`src/rtl/traffic_pkg.sv`:
```
// Shared definitions for the intersection controller and its upstream conditioners.
// Light codes, lane index map and the per-lane call state type.
package traffic_pkg;

  localparam logic [1:0] LIGHT_GREEN     = 2'b00;
  localparam logic [1:0] LIGHT_RED       = 2'b10;
  localparam logic [1:0] LIGHT_FLASH_YEL = 2'b11;

  localparam int LANE_N      = 0;
  localparam int LANE_S      = 1;
  localparam int LANE_E      = 2;
  localparam int LANE_W      = 3;
  localparam int LANE_N_LEFT = 4;
  localparam int LANE_S_LEFT = 5;
  localparam int LANE_E_LEFT = 6;
  localparam int LANE_W_LEFT = 7;

  typedef enum logic [1:0] {
    IDLE    = 2'd0,
    ARMING  = 2'd1,
    CALLED  = 2'd2,
    SERVING = 2'd3
  } lane_state_t;

  // Only a solid green counts as service; flashing yellow and the illegal 01 do not.
  function automatic logic is_green(input logic [1:0] light);
    return light == LIGHT_GREEN;
  endfunction

endpackage

```
`src/rtl/vehicle_demand_latch_demand_lane.sv`:
```
// One approach lane: 2-flop sensor synchroniser, debounce, latched call held
// until a solid green has been shown for SERVE_CYCLES consecutive cycles.
module demand_lane
  import traffic_pkg::*;
#(
  parameter int DEBOUNCE_CYCLES = 3,
  parameter int SERVE_CYCLES    = 2,
  parameter int STARVE_CYCLES   = 40
) (
  input  logic       clk,
  input  logic       reset,
  input  logic       i_sensor_raw,
  input  logic [1:0] i_light,
  output logic       o_demand,
  output logic       o_starve
);

  localparam int DW = $clog2(DEBOUNCE_CYCLES + 1);
  localparam int SW = $clog2(SERVE_CYCLES + 1);
  localparam int WW = $clog2(STARVE_CYCLES + 1);

  localparam logic [DW-1:0] DEB_MAX  = DW'(DEBOUNCE_CYCLES);
  localparam logic [SW-1:0] SRV_MAX  = SW'(SERVE_CYCLES);
  localparam logic [WW-1:0] WAIT_MAX = WW'(STARVE_CYCLES);
  localparam logic [DW-1:0] DEB_ONE  = DW'(1);
  localparam logic [SW-1:0] SRV_ONE  = SW'(1);
  localparam logic [WW-1:0] WAIT_ONE = WW'(1);

  logic          r_s1, r_s2;
  lane_state_t   r_state, w_state_nxt;
  logic [DW-1:0] r_dcnt, w_dcnt_nxt, w_dcnt_inc;
  logic [SW-1:0] r_scnt, w_scnt_nxt, w_scnt_inc;
  logic [WW-1:0] r_wait, w_wait_nxt;
  logic          w_green, w_qual;

  assign w_green    = is_green(i_light);
  assign w_qual     = r_s2 && !w_green;
  assign w_dcnt_inc = r_dcnt + DEB_ONE;
  assign w_scnt_inc = r_scnt + SRV_ONE;

  always_ff @(posedge clk or posedge reset) begin
    if (reset) begin
      r_s1    <= 1'b0;
      r_s2    <= 1'b0;
      r_state <= IDLE;
      r_dcnt  <= '0;
      r_scnt  <= '0;
      r_wait  <= '0;
    end else begin
      r_s1    <= i_sensor_raw;
      r_s2    <= r_s1;
      r_state <= w_state_nxt;
      r_dcnt  <= w_dcnt_nxt;
      r_scnt  <= w_scnt_nxt;
      r_wait  <= w_wait_nxt;
    end
  end

  always_comb begin
    w_state_nxt = r_state;
    w_dcnt_nxt  = r_dcnt;
    w_scnt_nxt  = r_scnt;
    w_wait_nxt  = r_wait;
    unique case (r_state)
      IDLE: begin
        // A vehicle seen under green just proceeds; no call is raised.
        if (w_qual) begin
          if (DEB_MAX == DEB_ONE) begin
            w_state_nxt = CALLED;
            w_wait_nxt  = '0;
          end else begin
            w_state_nxt = ARMING;
            w_dcnt_nxt  = DEB_ONE;
          end
        end
      end
      ARMING: begin
        if (w_qual) begin
          if (w_dcnt_inc == DEB_MAX) begin
            w_state_nxt = CALLED;
            w_dcnt_nxt  = '0;
            w_wait_nxt  = '0;
          end else begin
            w_dcnt_nxt = w_dcnt_inc;
          end
        end else begin
          w_state_nxt = IDLE;
          w_dcnt_nxt  = '0;
        end
      end
      CALLED: begin
        if (w_green) begin
          w_wait_nxt = '0;
          if (SRV_MAX == SRV_ONE) begin
            w_state_nxt = IDLE;
          end else begin
            w_state_nxt = SERVING;
            w_scnt_nxt  = SRV_ONE;
          end
        end else if (r_wait != WAIT_MAX) begin
          w_wait_nxt = r_wait + WAIT_ONE;
        end
      end
      SERVING: begin
        if (w_green) begin
          if (w_scnt_inc == SRV_MAX) begin
            w_state_nxt = IDLE;
            w_scnt_nxt  = '0;
          end else begin
            w_scnt_nxt = w_scnt_inc;
          end
        end else begin
          // Green was too short to count as service: back to waiting, clock restarts.
          w_state_nxt = CALLED;
          w_scnt_nxt  = '0;
          w_wait_nxt  = '0;
        end
      end
      default: begin
        w_state_nxt = IDLE;
        w_dcnt_nxt  = '0;
        w_scnt_nxt  = '0;
        w_wait_nxt  = '0;
      end
    endcase
  end

  assign o_demand = (r_state == CALLED) || (r_state == SERVING);
  assign o_starve = (r_state == CALLED) && (r_wait == WAIT_MAX);

endmodule

```
`src/rtl/vehicle_demand_latch.sv`:
```
// Loop-detector conditioner for the four-way controller: one independent
// demand_lane per approach, plus an any-call summary for the controller.
module vehicle_demand_latch
  import traffic_pkg::*;
#(
  parameter int N_LANES         = 8,
  parameter int DEBOUNCE_CYCLES = 3,
  parameter int SERVE_CYCLES    = 2,
  parameter int STARVE_CYCLES   = 40
) (
  input  logic                 clk,
  input  logic                 reset,
  input  logic [N_LANES-1:0]   i_sensor_raw,
  input  logic [2*N_LANES-1:0] i_lane_light,
  output logic [N_LANES-1:0]   o_demand,
  output logic [N_LANES-1:0]   o_starve,
  output logic                 o_any_demand
);

  for (genvar gi = 0; gi < N_LANES; gi++) begin : g_lane
    demand_lane #(
      .DEBOUNCE_CYCLES (DEBOUNCE_CYCLES),
      .SERVE_CYCLES    (SERVE_CYCLES),
      .STARVE_CYCLES   (STARVE_CYCLES)
    ) u_lane (
      .clk          (clk),
      .reset        (reset),
      .i_sensor_raw (i_sensor_raw[gi]),
      .i_light      (i_lane_light[2*gi +: 2]),
      .o_demand     (o_demand[gi]),
      .o_starve     (o_starve[gi])
    );
  end

  // Built from registered per-lane decodes only, so no input-to-output path.
  assign o_any_demand = |o_demand;

endmodule
```
`config.mk`:
```
export PLATFORM = asap7
export DESIGN_NAME = vehicle_demand_latch
export DESIGN_NICKNAME = d
export VERILOG_FILES = /design/src/rtl/traffic_pkg.sv /design/src/rtl/vehicle_demand_latch_demand_lane.sv /design/src/rtl/vehicle_demand_latch.sv
export SDC_FILE = /design/constraint.sdc
export NUM_CORES = 1
export LEC_CHECK = 0
export ABC_AREA = 0
export BUFFER_PORTS_ARGS = -buffer_cell BUFx2_ASAP7_75t_R
export CAP_MARGIN = 15
export CORE_ASPECT_RATIO = 1.5
export CORE_MARGIN = 0.5
export CORE_UTILIZATION = 55
export CORNER = TC
export DETAILED_ROUTE_END_ITERATION = 8
export GPL_TIMING_DRIVEN = 0
export PLACE_DENSITY = 0.78
export SLEW_MARGIN = 15
export SYNTH_ARGS = -nofsm -noshare
export SYNTH_HDL_FRONTEND = slang
export SYNTH_HIERARCHICAL = 1
export SYNTH_MINIMUM_KEEP_SIZE = 0
export SYNTH_SLANG_ARGS = --single-unit
```
`constraint.sdc`:
```
# times in ps, capacitances in fF
create_clock -name clk -period 355 [get_ports clk]
set_input_delay 17.75 -clock clk [delete_from_list [all_inputs] [get_ports clk]]
set_output_delay 17.75 -clock clk [all_outputs]
set_load 2 [all_outputs]
```
After elaboration in Yosys (flattened, before gate mapping)
Index checks and enable logic that the tools add are counted.
Widths: inputs -> output; s select.
{"block": "classes", "addsub": 24, "eq_ne": 120, "mux": 160, "n_reduce_logical": 105}
{"op": "$mux 6", "n": 40}
{"op": "$mux 2", "n": 88}
{"op": "$pmux 6 s3", "n": 8}
{"op": "$eq 2x2->1 const B", "n": 32}
{"op": "$ne 2x1->1 const B", "n": 32}
{"op": "$pmux 2 s2", "n": 16}
{"op": "$pmux 2 s4", "n": 8}
{"op": "$add 6x1->6 const B", "n": 8}
{"op": "$eq 6x6->1 const B", "n": 8}
{"op": "$ne 3x3->1 const B", "n": 16}
{"op": "$ne 6x6->1 const B", "n": 8}
{"op": "$reduce_and 5->1", "n": 8}
{"op": "$add 2x1->2 const B", "n": 16}
{"op": "$logic_not 2->1", "n": 16}
{"op": "$reduce_and 2->1", "n": 16}
{"op": "$reduce_and 4->1", "n": 8}
{"op": "$reduce_bool 2->1", "n": 16}
{"op": "$ne 3x1->1 const B", "n": 8}
{"op": "$reduce_bool 3->1", "n": 8}
{"op": "$eq 2x1->1 const B", "n": 8}
{"op": "$logic_and 1x1->1", "n": 16}
{"op": "$ne 2x2->1 const B", "n": 8}
{"op": "$logic_not 1->1", "n": 8}
{"op": "$logic_or 1x1->1", "n": 8}
{"op": "$reduce_or 8->1", "n": 1}
{"block": "totals", "register_bits": 112, "inputBits": 26, "out_inout_bits": 17, "wordCells": 457}

Logic depth before layout (Yosys ltp)
Gate-level depths: netlist of the first run.
{"block": "logic_depth", "depth_word": 5, "depth_mapped": 6}

Hierarchy
The synthesis of the first run kept the hierarchy.
{"mod": "demand_lane (g_lane[1].u_lane ...)", "instances": 5, "cells_per_inst": 81, "area_each_um2": 11.912, "seq_area_each_um2": 5.307}
{"mod": "demand_lane (g_lane[6].u_lane ...)", "instances": 2, "cells_per_inst": 85, "area_each_um2": 12.058, "seq_area_each_um2": 5.307}
{"mod": "demand_lane (g_lane[0].u_lane)", "instances": 1, "cells_per_inst": 86, "area_each_um2": 11.766, "seq_area_each_um2": 5.307}
{"mod": "vehicle_demand_latch", "instances": 1, "cells_per_inst": 2, "area_each_um2": 0.219, "seq_area_each_um2": 0.000}

Least setup slack after synthesis of the first run
No wires, ideal clock.
{"block": "synth_timing", "path_type": "reg2reg", "startpoint": "register g_lane[6].u_lane.r_wait[1]", "endpoint": "register g_lane[6].u_lane.r_wait[4]", "arrival_ps": 234.0, "t_required_ps": 326.6, "slack_ps": 92.6, "path_stages_with_launch": 6, "n_path_buf": 0, "synth_period_minus_slack_ps": 262.4, "cell_sequence": "DFFASRHQNx1 > AND2x4 > AND5x2 > OR3x2 > OR4x2 > OAI21x1"}
{"block": "synth_between", "elab_chain_cells": 4, "word_cells_on_any_way": 7, "cone_classes": "add/sub: 1; eq/ne: 2; mux: 3; reduce/logical: 1"}
{"item": "start, declared", "line": "vehicle_demand_latch_demand_lane.sv:33", "source": "logic [WW-1:0] r_wait, w_wait_nxt;"}
{"item": "start signal, assigned", "line": "vehicle_demand_latch_demand_lane.sv:55", "source": "r_wait <= w_wait_nxt;"}
{"item": "$add 6x1->6", "line": "vehicle_demand_latch_demand_lane.sv:101", "source": "w_wait_nxt = r_wait + WAIT_ONE;"}
{"item": "$mux 6", "line": "vehicle_demand_latch_demand_lane.sv:100", "source": "end else if (r_wait != WAIT_MAX) begin"}
{"item": "$mux 6", "line": "vehicle_demand_latch_demand_lane.sv:92", "source": "if (w_green) begin"}
{"item": "$pmux 6 s3", "line": "vehicle_demand_latch_demand_lane.sv:64", "source": "unique case (r_state)"}
Parallel ways exist; a longest one is shown, timed or not. The select of a mux whose other input is x is not followed.
A chain may end at the register's enable or synchronous reset.

Worst setup path after layout of the first run
{"block": "layout_timing", "startpoint": "register g_lane[5].u_lane.r_state[1]", "endpoint": "output o_any_demand"}
{"block": "layout_between", "elab_chain_cells": 3, "word_cells_on_any_way": 4, "cone_classes": "eq/ne: 2; reduce/logical: 2"}
{"item": "start, declared", "line": "vehicle_demand_latch_demand_lane.sv:30", "source": "lane_state_t r_state, w_state_nxt;"}
{"item": "start signal, assigned", "line": "vehicle_demand_latch_demand_lane.sv:52", "source": "r_state <= w_state_nxt;"}
{"item": "$eq 2x2->1", "line": "vehicle_demand_latch_demand_lane.sv:128", "source": "assign o_demand = (r_state == CALLED) || (r_state == SERVING);"}
{"item": "$logic_or 1x1->1 (*)", "line": "vehicle_demand_latch_demand_lane.sv:128"}
{"item": "$reduce_or 8->1 (*)", "line": "vehicle_demand_latch.sv:36", "source": "assign o_any_demand = |o_demand;"}
{"item": "end, declared", "line": "vehicle_demand_latch.sv:17", "source": "output logic o_any_demand"}
Every way passes the cells marked *; elsewhere a longest branch is shown, timed or not.

==> flow_summary.rst, run 1 <==
.. list-table::
   :header-rows: 1

   * - Metric
     - Value
   * - Outcome
     - completed
   * - Average routed wire per standard cell
     - 1.62 µm
   * - Total count of max-transition violations in the final report
     - 0
   * - Post-Route Setup TNS
     - 0 ps
   * - Crit. End Element
     - primary output
   * - Critical register-to-register path startpoint
     - g_lane[5].u_lane/r_state[0]$_DFFE_PP0P_
   * - Gate count after technology mapping
     - 663
   * - Die Wd
     - 11.8 µm
   * - Final antenna diode count
     - 0
   * - Total power
     - 1.42 mW
   * - Routability congestion estimate
     - 0.549
   * - Avg Synthesized Cell Area
     - 0.144 µm²
   * - Setup violation total in the final timing report
     - 0
   * - DR DRC count
     - 0
   * - Number of detailed-route iterations in the first pass
     - 3
   * - Class of the worst hold path
     - in2reg
   * - Overflow after GRT
     - 0
   * - Endpoint, Worst Hold
     - g_lane[3].u_lane/r_scnt[0]$_DFFE_PP0P_
   * - Hold path startpoint
     - i_lane_light[7]
   * - Nets
     - 914
   * - Slowest CP cell
     - DFFASRHQNx1
   * - CTS tree
     - built
   * - Most common cell on crit path
     - BUFx2
   * - Leakage power summed over all cells
     - 78.6 nW
   * - Maximum level of the CTS H-tree
     - 3
   * - Floorplan die area
     - 202 µm²
   * - Final core area utilization
     - 66.7%
   * - Max frequency
     - 2950 MHz
   * - First DRT Iteration DRCs
     - 97
   * - CP arrival
     - 321 ps
   * - Setup repair after global routing missed its margin
     - no
   * - Clock skew after layout
     - 5.22 ps
   * - Signed area change from the synthesized netlist to the final layout
     - 18.7%
   * - TritonCTS Buffers
     - 9
   * - Sequential share of the synthesized area
     - 44.4%
   * - Worst Path Required
     - 337 ps
   * - Number of distinct library cells after synthesis
     - 35
   * - Wire length of the first global-routing pass
     - 2840 µm
   * - Pin count of the biggest net entering global routing
     - 18
   * - Delay of the slowest cell on the worst path
     - 64 ps
   * - Synthesized area
     - 95.7 µm²
   * - PD cells
     - 12500 nW/µm²
   * - Most common library cell in the layout ignoring fill and taps
     - BUFx2
   * - FILL cells
     - 881
   * - Placeable core region
     - 170 µm²
   * - Post-route fraction of the period consumed by the critical path
     - 95.3%
   * - Combinational share of power
     - 46.2%
   * - Fraction of layout cells with a size suffix above 1
     - 36.2%
   * - Vias after detailed routing
     - 6620
   * - Syn. warnings
     - 40
   * - Clock group share of total power
     - 14.8%
   * - Shortest clock period the worst path allows after layout
     - 338 ps
   * - Endpoints failing hold
     - 0
   * - IR drop worst, VDD
     - 6350 µV
   * - Clock-pin slew on the worst setup and hold paths
     - 31 ps
   * - Number of sinks on the clock net
     - 112
   * - CTS-repair resized insts
     - 0
   * - Gr usage total
     - 10.4%
   * - Post-synth top flop
     - DFFASRHQNx1
   * - Actual transition at the worst max-transition pin
     - 123 ps
   * - Sequential Power Share
     - 39.0%
   * - Synthesis-stage register bit count
     - 112
   * - Root cell of the clock tree
     - BUFx4
   * - Max-cap check violation count
     - 0
   * - Switching power total
     - 0.570 mW
   * - Die span in y
     - 17.2 µm
   * - Number of global-route vias before repair
     - 6639
   * - Nature of the critical path startpoint
     - flip-flop
   * - Number of antenna-violating nets in the routed design
     - 0
   * - Slew margin rel.
     - 61.4%
   * - Insertion delay of the later-clocked pin in the worst-skew pair
     - 68 ps
   * - Port-buffer cells
     - 42
   * - Category of the critical setup timing path
     - reg2out
   * - Highest-count cells in the layout ignoring fill and taps
     - BUFx2, DFFASRHQNx1, TIEHIx1
   * - Detail Placement HPWL
     - 1220 µm
   * - Flop2flop setup slack
     - 75 ps
   * - Switching Fraction
     - 40.1%
   * - DR vias/cell
     - 6.55
   * - Longest Clk Path Bufs
     - 2
   * - I/O Pins
     - 43
   * - Cell-internal power
     - 0.853 mW
   * - Count of standard-cell rows
     - 59
   * - Capturing point of the worst reg2reg path
     - g_lane[5].u_lane/r_wait[5]$_DFFE_PP0P_
   * - Worst-path fanout max
     - 10
   * - Series of cell instances along the critical path
     - BUFx2, INVx1, OR4x1, OR5x1, BUFx2
   * - Post-detailed-routing wire length
     - 1640 µm
   * - Buffers inserted during post-CTS setup optimization
     - 0
   * - Async SR Flop Fraction
     - 100%
   * - Initial standard-cell utilization of the core
     - 56.2%
   * - Hold Crit Depth
     - 5
   * - Worst reg-to-reg path cell count
     - 6
==> synthesized netlist by cell type (7+ instances only) <==
cell | count | area share [%]
BUFx3 | 9 | 0.82
AOI211x1 | 14 | 2.6
AOI21x1 | 23 | 2.8
AND5x1 | 9 | 1.1
AO21x1 | 48 | 4.4
TIEHIx1 | 8 | 0.37
NAND2x1 | 19 | 1.7
OAI22x1 | 7 | 1.1
OA31x2 | 7 | 1.6
AND5x2 | 7 | 2.1
AND2x2 | 29 | 2.7
AND2x4 | 7 | 1.1
OR3x1 | 19 | 1.7
DFFASRHQNx1 | 112 | 44
INVx1 | 95 | 4.3
NOR2x1 | 36 | 3.3
OR2x2 | 25 | 2.3
AND3x1 | 11 | 1.0
OR4x1 | 8 | 0.85
OAI21x1 | 49 | 6.0
OR3x2 | 12 | 1.3
OA21x2 | 59 | 6.3
==> cell families (layout without fill, tap and decap cells) <==
logic type | Yosys count | count (layout) | synth area share (%)
compound gates | 224 | 224 | 27.0
buf+inv | 125 | 251 | 7.41
flops | 112 | 112 | 44.4
other cells | 8 | 112 | 0.366
simple gates | 194 | 194 | 20.8
==> cell type report <==
cell class	instances	area (µm²)	area share, %
Multi-Input combinational cell	418	45.8	40.3
Sequential cell	112	42.5	37.4
Timing Repair Buffer	110	8.02	7.06
Tie cell	112	4.90	4.31
Inverter	102	4.64	4.08
Tap cell	118	3.44	3.03
Buffer	23	2.45	2.16
Clock buffer	13	1.65	1.45
Clock inverter	3	0.262	0.231
==> worst max-delay path by stage <==
stage                                                         to                                     from  cells past startpoint
final                                               o_any_demand  g_lane[5].u_lane/r_state[1]$_DFFE_PP0P_                      5
after global routing                                o_any_demand  g_lane[5].u_lane/r_state[1]$_DFFE_PP0P_                      5
after CTS                                           o_any_demand  g_lane[5].u_lane/r_state[1]$_DFFE_PP0P_                      5
after detailed placement  g_lane[4].u_lane/r_wait[5]$_DFFE_PP0P_  g_lane[4].u_lane/r_state[0]$_DFFE_PP0P_                      6
after global placement    g_lane[5].u_lane/r_wait[5]$_DFFE_PP0P_  g_lane[5].u_lane/r_state[0]$_DFFE_PP0P_                      6
after floorplan           g_lane[6].u_lane/r_wait[4]$_DFFE_PP0P_   g_lane[6].u_lane/r_wait[1]$_DFFE_PP0P_                      5
==> per-layer routing <==
layer,wire (µm),track usage (%),up-vias
M1,-,-,2594
M2,538,21.0,3691
M3,972,24.6,298
M4,93,1.59,37
M5,35,2.95,0
M6,0,0,0
M7,0,0,-
==> repair_timing <==
action,CTS,global route
endpoints found under the hold margin,145,0
endpoints found under the setup margin,0,0
hold buffers,68,0
==> power groups by stage <==
stage | Combinational [mW] | Clock (mW) | Sequential [mW]
after floorplan | 0.571 | 0 | 0.551
after global placement | 0.622 | 0 | 0.560
after detailed placement | 0.638 | 0 | 0.565
after CTS | 0.657 | 0.213 | 0.555
after global routing | 0.689 | 0.222 | 0.563
final | 0.658 | 0.210 | 0.555
==> stage by stage <==
step	hold slack, ps	setup slack [ps]	cell area [µm²]	std cells
global route	4.26	0.694	114	1011
detailed placement	23.2	77.3	107	927
CTS	5.40	12.4	114	1011
finish	7.37	16.5	114	1011
floorplan	7.37	92.6	100	767
global placement	23.1	79.6	107	927
==> registers in the layout (all words and copies together), names as in the netlist <==
name,count
g_lane.u_lane/r_wait,48
g_lane.u_lane/r_dcnt,16
g_lane.u_lane/r_scnt,16
g_lane.u_lane/r_state,16
g_lane.u_lane/r_s1,8
g_lane.u_lane/r_s2,8
==> critical path: cells and delay by family (launching register included) <==
family / cells / cell delay [ps]
simple gates: 2 / 96
buf+inv: 3 / 92
flops: 1 / 64
Power figures use the tool's default switching activity.
==> run 2, diff against run 1 <==
--- a/config.mk
+++ b/config.mk
@@ -14,7 +14,7 @@
 export CORNER = TC
 export DETAILED_ROUTE_END_ITERATION = 8
 export GPL_TIMING_DRIVEN = 0
-export PLACE_DENSITY = 0.78
+export PLACE_DENSITY = 0.81
 export SLEW_MARGIN = 15
 export SYNTH_ARGS = -nofsm -noshare
 export SYNTH_HDL_FRONTEND = slang
==> constraint.sdc (replaced) <==
# times in ps, capacitances in fF
create_clock -name clk -period 270 [get_ports clk]
set_input_delay 13.5 -clock clk [delete_from_list [all_inputs] [get_ports clk]]
set_output_delay 13.5 -clock clk [all_outputs]
set_load 2 [all_outputs]
==> run 2 against run 1 <==
Against the previous run:
- the run now ends with setup timing unresolved
- total power increased by 39%
- die area unchanged
- largest cell class unchanged
- global-route usage increased by 0.61 points
==> flow_summary.rst, run 2 (same netlist as run 1, synthesis figures left out) <==
.. list-table::
   :header-rows: 1

   * - Metric
     - Value
   * - Outcome
     - finished with violations (was completed)
   * - Violated checks
     - setup timing
   * - Flop2flop setup slack
     - 9 ps (was 75 ps)
   * - Number of global-route vias before repair
     - 6986 (was 6639)
   * - Crit. End Element
     - primary output (unchanged)
   * - M4 wire length
     - 87 µm (was 93 µm)
   * - Category of the critical setup timing path
     - reg2out (unchanged)
   * - Post-route setup slack
     - -15.5 ps (was 16.5 ps)
   * - Post-detailed-routing wire length
     - 1760 µm (was 1640 µm)
   * - Switching power total
     - 0.780 mW (was 0.570 mW)
   * - DR WL M3
     - 1080 µm (was 972 µm)
   * - Max frequency
     - 3500 MHz
   * - Average routed wire per standard cell
     - 1.65 µm (was 1.62 µm)
   * - Actual transition at the worst max-transition pin
     - 125 ps (was 123 ps)
   * - Post-route standard cell area excluding fillers
     - 119 µm² (was 114 µm²)
   * - Die span in y
     - 17.2 µm (unchanged)
   * - Delay of the slowest cell on the worst path
     - 68 ps (was 64 ps)
   * - Capturing point of the worst reg2reg path
     - g_lane[4].u_lane/r_wait[5]$_DFFE_PP0P_ (was g_lane[5].u_lane/r_wait[5]$_DFFE_PP0P_)
   * - Clock skew after layout
     - 6.00 ps (was 5.22 ps)
   * - Length of routed wiring on M2
     - 557 µm (was 538 µm)
   * - Die Wd
     - 11.8 µm (unchanged)
   * - Max reg flops
     - 48 (unchanged)
   * - Gr usage total
     - 11.0% (was 10.4%)
   * - Insertion delay of the later-clocked pin in the worst-skew pair
     - 68 ps (about the same)
   * - Longest Clk Path Bufs
     - 2 (unchanged)
   * - Class of the worst hold path
     - in2async (was in2reg)
   * - Shortest clock period the worst path allows after layout
     - 285 ps
   * - Cell-internal power
     - 1.20 mW (was 0.853 mW)
   * - Root cell of the clock tree
     - BUFx4 (unchanged)
   * - Detail Placement HPWL
     - 1240 µm (was 1220 µm)
   * - Number of sinks on the clock net
     - 112 (unchanged)
   * - Critical register-to-register path startpoint
     - g_lane[4].u_lane/r_state[0]$_DFFE_PP0P_ (was g_lane[5].u_lane/r_state[0]$_DFFE_PP0P_)
   * - Overflow after GRT
     - 0 (unchanged)
   * - Switching Fraction
     - 39.3% (was 40.1%)
   * - Number of antenna-violating nets in the routed design
     - 0 (unchanged)
   * - Number of placed instances with taps included
     - 927 (unchanged)
   * - CP arrival
     - 272 ps (was 321 ps)
   * - Max-cap check violation count
     - 0 (unchanged)
   * - DR vias/cell
     - 6.52 (was 6.55)
   * - CTS tree
     - built (unchanged)
   * - Leakage power summed over all cells
     - 89.1 nW (was 78.6 nW)
   * - Setup slack at placement
     - -9.24 ps (was 77.3 ps)
   * - Register with the most flip-flops
     - g_lane.u_lane/r_wait (unchanged)
   * - Signed area change from the synthesized netlist to the final layout
     - 24.3% (was 18.7%)
   * - Vias after detailed routing
     - 6947 (was 6620)
   * - Instance area at placement
     - 107 µm² (unchanged)
   * - Total count of max-transition violations in the final report
     - 0 (unchanged)
   * - Worst Path Required
     - 257 ps (was 337 ps)
   * - Number of detailed-route iterations in the first pass
     - 4 (was 3)
   * - Final core area utilization
     - 69.8% (was 66.7%)
   * - Port-buffer cells
     - 42 (unchanged)
   * - Worst-path fanout max
     - 2 (was 10)
   * - Worst path buffer plus inverter count
     - 3 (unchanged)
   * - Slowest CP cell
     - DFFASRHQNx1 (unchanged)
   * - Routability congestion estimate
     - 0.556 (was 0.549)
   * - Setup violation total in the final timing report
     - 1 (was 0)
   * - Wire length of the first global-routing pass
     - 3000 µm (was 2840 µm)
   * - Post-route fraction of the period consumed by the critical path
     - 106%
   * - Count of standard-cell rows
     - 59 (unchanged)
   * - Final antenna diode count
     - 0 (unchanged)
   * - Pin count of the biggest net entering global routing
     - 17 (was 18)
   * - Floorplan die area
     - 202 µm² (unchanged)
   * - DR DRC count
     - 0 (unchanged)
   * - Clock group share of total power
     - 13.8% (was 14.8%)
   * - Combinational share of power
     - 51.3% (was 46.2%)
   * - Worst reg-to-reg path cell count
     - 6 (unchanged)
   * - Series of cell instances along the critical path
     - BUFx6f, INVx5, OR4x1, OR5x1, BUFx3 (was BUFx2, INVx1, OR4x1, OR5x1, BUFx2)
   * - PD cells
     - 16700 nW/µm² (was 12500 nW/µm²)
   * - I/O Pins
     - 43 (unchanged)
   * - First DRT Iteration DRCs
     - 149 (was 97)
   * - Crit. path cell count
     - 5 (unchanged)
   * - Maximum level of the CTS H-tree
     - 3 (unchanged)
   * - Nets
     - 969 (was 914)
   * - Critical Path Start
     - g_lane[4].u_lane/r_state[1]$_DFFE_PP0P_ (was g_lane[5].u_lane/r_state[1]$_DFFE_PP0P_)
   * - Clock-pin slew on the worst setup and hold paths
     - 31 ps (about the same)
   * - Slew margin rel.
     - 60.9% (was 61.4%)
   * - Fraction of layout cells with a size suffix above 1
     - 40.8% (was 36.2%)
   * - Sequential Power Share
     - 34.9% (was 39.0%)
   * - Final instance count without filler cells
     - 1066 (was 1011)
   * - Placeable core region
     - 170 µm² (unchanged)
   * - Nature of the critical path startpoint
     - flip-flop (unchanged)
   * - Initial standard-cell utilization of the core
     - 56.2% (unchanged)
   * - Largest delay share family, worst path
     - simple AND/OR/NAND/NOR gates (unchanged)
   * - IR drop worst, VDD
     - 8410 µV (was 6350 µV)
   * - Critical path endpoint
     - o_any_demand (unchanged)
   * - TritonCTS Buffers
     - 9 (unchanged)
   * - Highest-count cells in the layout ignoring fill and taps
     - DFFASRHQNx1, TIEHIx1, BUFx2 (was BUFx2, DFFASRHQNx1, TIEHIx1)
   * - Setup repair after global routing missed its margin
     - yes (was no)
   * - Endpoints failing hold
     - 0 (unchanged)
==> run 2: cell count changes in the layout (fill, tap and decap cells not counted), sizes merged <==
cell	delta
BUF	+57
INV	-2
==> run 2: power by group through the flow <==
stage	Sequential (mW)	Combinational [mW]	Clock (mW)
4_1_cts	0.698	0.969	0.276
6_report	0.693	1.02	0.273
5_1_grt	0.701	1.06	0.289
2_1_floorplan	0.724	0.750	0
3_5_place_dp	0.742	0.841	0
3_3_place_gp	0.738	0.820	0
==> run 2: final cells by class <==
type	count	area, µm²
clock buffer	15	1.76
fill	858	51.4
multi-input combinational	418	45.8
sequential	112	42.5
buffer	23	2.67
tap	118	3.44
tie	112	4.90
clock inverter	1	0.102
timing repair buffer	165	12.9
inverter	102	4.90
==> run 2: per-stage QoR <==
step	hold slack (ps)	TNS (ps)	power (mW)
2_1_floorplan	3.12	0	1.47
3_3_place_gp	18.8	-18.2	1.56
3_5_place_dp	19.0	-38.9	1.58
4_1_cts	2.28	-32.5	1.94
5_1_grt	2.54	-50.8	2.05
6_report	2.59	-15.5	1.98
==> run 2: worst min-delay path: stages <==
cell	delay, ps
BUFx2	15
BUFx2	27
INVx1	54
==> run 2: per-layer routing <==
metal / part of all wire (%) / vias to the layer above / track usage, %
M3: 61 / 285 / 27.1
M1: - / 2704 / -
M2: 32 / 3914 / 21.0
M4: 4.9 / 44 / 1.89
M6: 0 / 0 / 0
M5: 2.1 / 0 / 2.75
M7: 0 / - / 0
==> run 2: how the worst min path moves through the flow <==
stage	end	slack [ps]	depth (start not counted)
6_report	g_lane[0].u_lane/r_wait[0]$_DFFE_PP0P_	3	3
5_1_grt	g_lane[3].u_lane/r_scnt[0]$_DFFE_PP0P_	3	5
4_1_cts	g_lane[3].u_lane/r_scnt[0]$_DFFE_PP0P_	2	5
3_5_place_dp	g_lane[0].u_lane/r_s1$_DFF_PP0_	19	1
3_3_place_gp	g_lane[0].u_lane/r_s1$_DFF_PP0_	19	1
2_1_floorplan	g_lane[0].u_lane/r_s1$_DFF_PP0_	3	0
==> run 2: repair_timing <==
action                                 CTS  global route
cloned                                   0             0
pin swaps                                9            12
gates resized for setup                 25             7
setup endpoints to repair               20            18
setup buffers                           34            19
hold buffers                            70             0
endpoints found under the hold margin  147             0
==> run 3, diff against run 2 <==
--- a/config.mk
+++ b/config.mk
@@ -14,7 +14,7 @@
 export CORNER = TC
 export DETAILED_ROUTE_END_ITERATION = 8
 export GPL_TIMING_DRIVEN = 0
-export PLACE_DENSITY = 0.81
+export PLACE_DENSITY = 0.78
 export SLEW_MARGIN = 15
 export SYNTH_ARGS = -nofsm -noshare
 export SYNTH_HDL_FRONTEND = slang
==> constraint.sdc (replaced) <==
# times in ps, capacitances in fF
create_clock -name clk -period 294 [get_ports clk]
set_input_delay 14.7 -clock clk [delete_from_list [all_inputs] [get_ports clk]]
set_output_delay 14.7 -clock clk [all_outputs]
set_load 2 [all_outputs]
==> run 3 against run 2 <==
Against the previous run:
- the flow now finishes without violations
- register-to-register slack better by 4 ps
- count of clock-buffer cells in the layout fell by 2
- cell area down 2.7%
- hold slack improved by 1.8 ps
- largest cell class unchanged
- first-iteration DRC count down 30%
- sequential share of layout area up 1.0 points
- sequential power fell by 4.2%
- critical path depth did not move
- die area stayed put
==> flow_summary.rst, run 3 (same netlist as run 1, synthesis figures left out) <==
.. list-table::
   :header-rows: 1

   * - Metric
     - Value
   * - Cell-internal power
     - 1.05 mW (was 1.20 mW)
   * - Number of placed instances with taps included
     - 927 (unchanged)
   * - DR WL M3
     - 994 µm (was 1080 µm)
   * - Endpoints failing hold
     - 0 (unchanged)
   * - Average routed wire per standard cell
     - 1.62 µm (was 1.65 µm)
   * - Total power
     - 1.75 mW (was 1.98 mW)
   * - Number of sinks on the clock net
     - 112 (unchanged)
   * - Hold path startpoint
     - i_lane_light[7]
   * - Post-route standard cell area excluding fillers
     - 116 µm² (was 119 µm²)
   * - Root cell of the clock tree
     - BUFx4 (unchanged)
   * - Final instance count without filler cells
     - 1030 (was 1066)
   * - Nets
     - 933 (was 969)
   * - FILL cells
     - 872 (was 858)
   * - DR vias/cell
     - 6.51 (was 6.52)
   * - Number of global-route vias before repair
     - 6684 (was 6986)
   * - Setup slack at placement
     - 16.3 ps (was -9.24 ps)
   * - Pin count of the biggest net entering global routing
     - 18 (was 17)
   * - Worst path buffer plus inverter count
     - 3 (unchanged)
   * - Nature of the critical path startpoint
     - flip-flop (unchanged)
   * - Number of antenna-violating nets in the routed design
     - 0 (unchanged)
   * - PD cells
     - 15100 nW/µm² (was 16700 nW/µm²)
   * - Crit. End Element
     - primary output (unchanged)
   * - Fraction of layout cells with a size suffix above 1
     - 38.2% (was 40.8%)
   * - Maximum level of the CTS H-tree
     - 3 (unchanged)
   * - Switching power total
     - 0.696 mW (was 0.780 mW)
   * - Max-cap check violation count
     - 0 (unchanged)
   * - Floorplan die area
     - 202 µm² (unchanged)
   * - Flop2flop setup slack
     - 13 ps (was 9 ps)
   * - Setup repair after global routing missed its margin
     - yes (unchanged)
   * - DR DRC count
     - 0 (unchanged)
   * - Setup violation total in the final timing report
     - 0 (was 1)
   * - M4 wire length
     - 88 µm (was 87 µm)
   * - CTS tree
     - built (unchanged)
   * - Initial standard-cell utilization of the core
     - 56.2% (unchanged)
   * - Actual transition at the worst max-transition pin
     - 123 ps (was 125 ps)
   * - Longest Clk Path Bufs
     - 2 (unchanged)
   * - Register with the most flip-flops
     - g_lane.u_lane/r_wait (unchanged)
   * - Length of routed wiring on M2
     - 550 µm (was 557 µm)
   * - Vias after detailed routing
     - 6702 (was 6947)
   * - Detail Placement HPWL
     - 1220 µm (was 1240 µm)
   * - Leakage power summed over all cells
     - 83.3 nW (was 89.1 nW)
   * - TritonCTS Buffers
     - 9 (unchanged)
   * - Routability congestion estimate
     - 0.549 (was 0.556)
   * - Highest-count cells in the layout ignoring fill and taps
     - BUFx2, DFFASRHQNx1, TIEHIx1 (was DFFASRHQNx1, TIEHIx1, BUFx2)
   * - Instance area at placement
     - 107 µm² (unchanged)
   * - Max reg flops
     - 48 (unchanged)
   * - Clock group share of total power
     - 14.5% (was 13.8%)
   * - Worst reg-to-reg path cell count
     - 6 (unchanged)
   * - Slowest CP cell
     - DFFASRHQNx1 (unchanged)
   * - Series of cell instances along the critical path
     - BUFx6f, INVx5, OR4x1, OR5x1, BUFx3 (unchanged)
   * - Insertion delay of the later-clocked pin in the worst-skew pair
     - 68 ps (about the same)
   * - Worst Path Required
     - 279 ps (was 257 ps)
   * - I/O Pins
     - 43 (unchanged)
   * - Signed area change from the synthesized netlist to the final layout
     - 20.9% (was 24.3%)
   * - Number of detailed-route iterations in the first pass
     - 4 (unchanged)
   * - Hold Crit Depth
     - 5
   * - Clock skew after layout
     - 5.33 ps (was 6.00 ps)
   * - Worst hold margin
     - 4.43 ps (was 2.59 ps)
   * - Die span in y
     - 17.2 µm (unchanged)
   * - Class of the worst hold path
     - in2reg (was in2async)
   * - Outcome
     - completed (was finished with violations)
   * - Post-detailed-routing wire length
     - 1670 µm (was 1760 µm)
   * - Slew margin rel.
     - 61.6% (was 60.9%)
   * - Placeable core region
     - 170 µm² (unchanged)
   * - Combinational share of power
     - 47.5% (was 51.3%)
   * - Total count of max-transition violations in the final report
     - 0 (unchanged)
   * - Count of standard-cell rows
     - 59 (unchanged)
   * - Port-buffer cells
     - 42 (unchanged)
   * - Sequential Power Share
     - 38.0% (was 34.9%)
   * - Crit. path cell count
     - 5 (unchanged)
   * - Gr usage total
     - 10.5% (was 11.0%)
   * - Clock-pin slew on the worst setup and hold paths
     - 31 ps (about the same)
   * - Largest delay share family, worst path
     - simple AND/OR/NAND/NOR gates (unchanged)
   * - Post-route setup slack
     - 5.95 ps (was -15.5 ps)
   * - IR drop worst, VDD
     - 7290 µV (was 8410 µV)
   * - Switching Fraction
     - 39.9% (was 39.3%)
   * - Final antenna diode count
     - 0 (unchanged)
   * - First DRT Iteration DRCs
     - 104 (was 149)
   * - Capturing point of the worst reg2reg path
     - g_lane[5].u_lane/r_wait[5]$_DFFE_PP0P_ (was g_lane[4].u_lane/r_wait[5]$_DFFE_PP0P_)
   * - Most common library cell in the layout ignoring fill and taps
     - BUFx2
   * - CP arrival
     - 273 ps (was 272 ps)
   * - Category of the critical setup timing path
     - reg2out (unchanged)
   * - Die Wd
     - 11.8 µm (unchanged)
   * - Wire length of the first global-routing pass
     - 2860 µm (was 3000 µm)
   * - Max frequency
     - 3470 MHz
   * - Worst-path fanout max
     - 5 (was 2)
   * - Overflow after GRT
     - 0 (unchanged)
   * - Endpoint, Worst Hold
     - g_lane[3].u_lane/r_scnt[0]$_DFFE_PP0P_
   * - Post-route fraction of the period consumed by the critical path
     - 98.0%
   * - Shortest clock period the worst path allows after layout
     - 288 ps
   * - Delay of the slowest cell on the worst path
     - 68 ps (about the same)
   * - Critical register-to-register path startpoint
     - g_lane[5].u_lane/r_state[0]$_DFFE_PP0P_ (was g_lane[4].u_lane/r_state[0]$_DFFE_PP0P_)
[run 3: layer usage]
layer  GRT usage, %  vias to the layer above  part of all wire [%]
M1                -                     2632                     -
M2             21.1                     3751                    33
M3             25.1                      282                    60
M4             1.53                       37                   5.3
M5             2.93                        0                   2.1
M6                0                        0                     0
M7                0                        -                     0
[run 3: worst register-to-register path, stage delays in order, from the launching register on]
cell and delay (ps):
DFFASRHQNx1 90, INVx3 20, OR3x2 49, AO21x1 30, BUFx6f 22, OR4x1 43
OAI21x1 10
[run 3: per-stage QoR]
stage	utilization, %	TNS (ps)
after detailed placement	62.7	0
after floorplan	-	0
after global routing	67.9	-8.95
after CTS	67.2	0
final	67.9	0
after global placement	62.7	0
[run 3: final cells by class]
| type | instances | area (µm²) | area share, % |
|---|---|---|---|
| tap | 118 | 3.44 | 2.97 |
| inverter | 102 | 4.86 | 4.20 |
| tie | 112 | 4.90 | 4.23 |
| clock buffer | 13 | 1.65 | 1.42 |
| timing repair buffer | 129 | 9.68 | 8.37 |
| sequential | 112 | 42.5 | 36.7 |
| clock inverter | 3 | 0.262 | 0.227 |
| buffer | 23 | 2.67 | 2.31 |
| multi-input combinational | 418 | 45.8 | 39.6 |
[run 3: what timing repair did]
action | in CTS | in global routing
setup buffers | 5 | 12
endpoints found under the hold margin | 145 | 0
pin swaps | 4 | 1
gates resized for setup | 14 | 9
hold buffers | 70 | 0
endpoints found under the setup margin | 2 | 4
[run 3: power groups by stage]
| stage | sequential, mW | combinational [mW] | clock [mW] |
|---|---|---|---|
| floorplan | 0.665 | 0.689 | 0 |
| global placement | 0.676 | 0.752 | 0 |
| detailed placement | 0.682 | 0.770 | 0 |
| CTS | 0.667 | 0.807 | 0.257 |
| global route | 0.673 | 0.865 | 0.268 |
| finish | 0.664 | 0.828 | 0.254 |
[run 3: worst max-delay path by stage]
| stage | start | to |
|---|---|---|
| finish | g_lane[5].u_lane/r_state[1]$_DFFE_PP0P_ | o_any_demand |
| global route | g_lane[0].u_lane/r_state[1]$_DFFE_PP0P_ | o_any_demand |
| CTS | g_lane[0].u_lane/r_wait[4]$_DFFE_PP0P_ | o_starve[0] |
| detailed placement | g_lane[4].u_lane/r_state[0]$_DFFE_PP0P_ | g_lane[4].u_lane/r_wait[5]$_DFFE_PP0P_ |
| global placement | g_lane[5].u_lane/r_state[0]$_DFFE_PP0P_ | g_lane[5].u_lane/r_wait[5]$_DFFE_PP0P_ |
| floorplan | g_lane[6].u_lane/r_wait[1]$_DFFE_PP0P_ | g_lane[6].u_lane/r_wait[4]$_DFFE_PP0P_ |
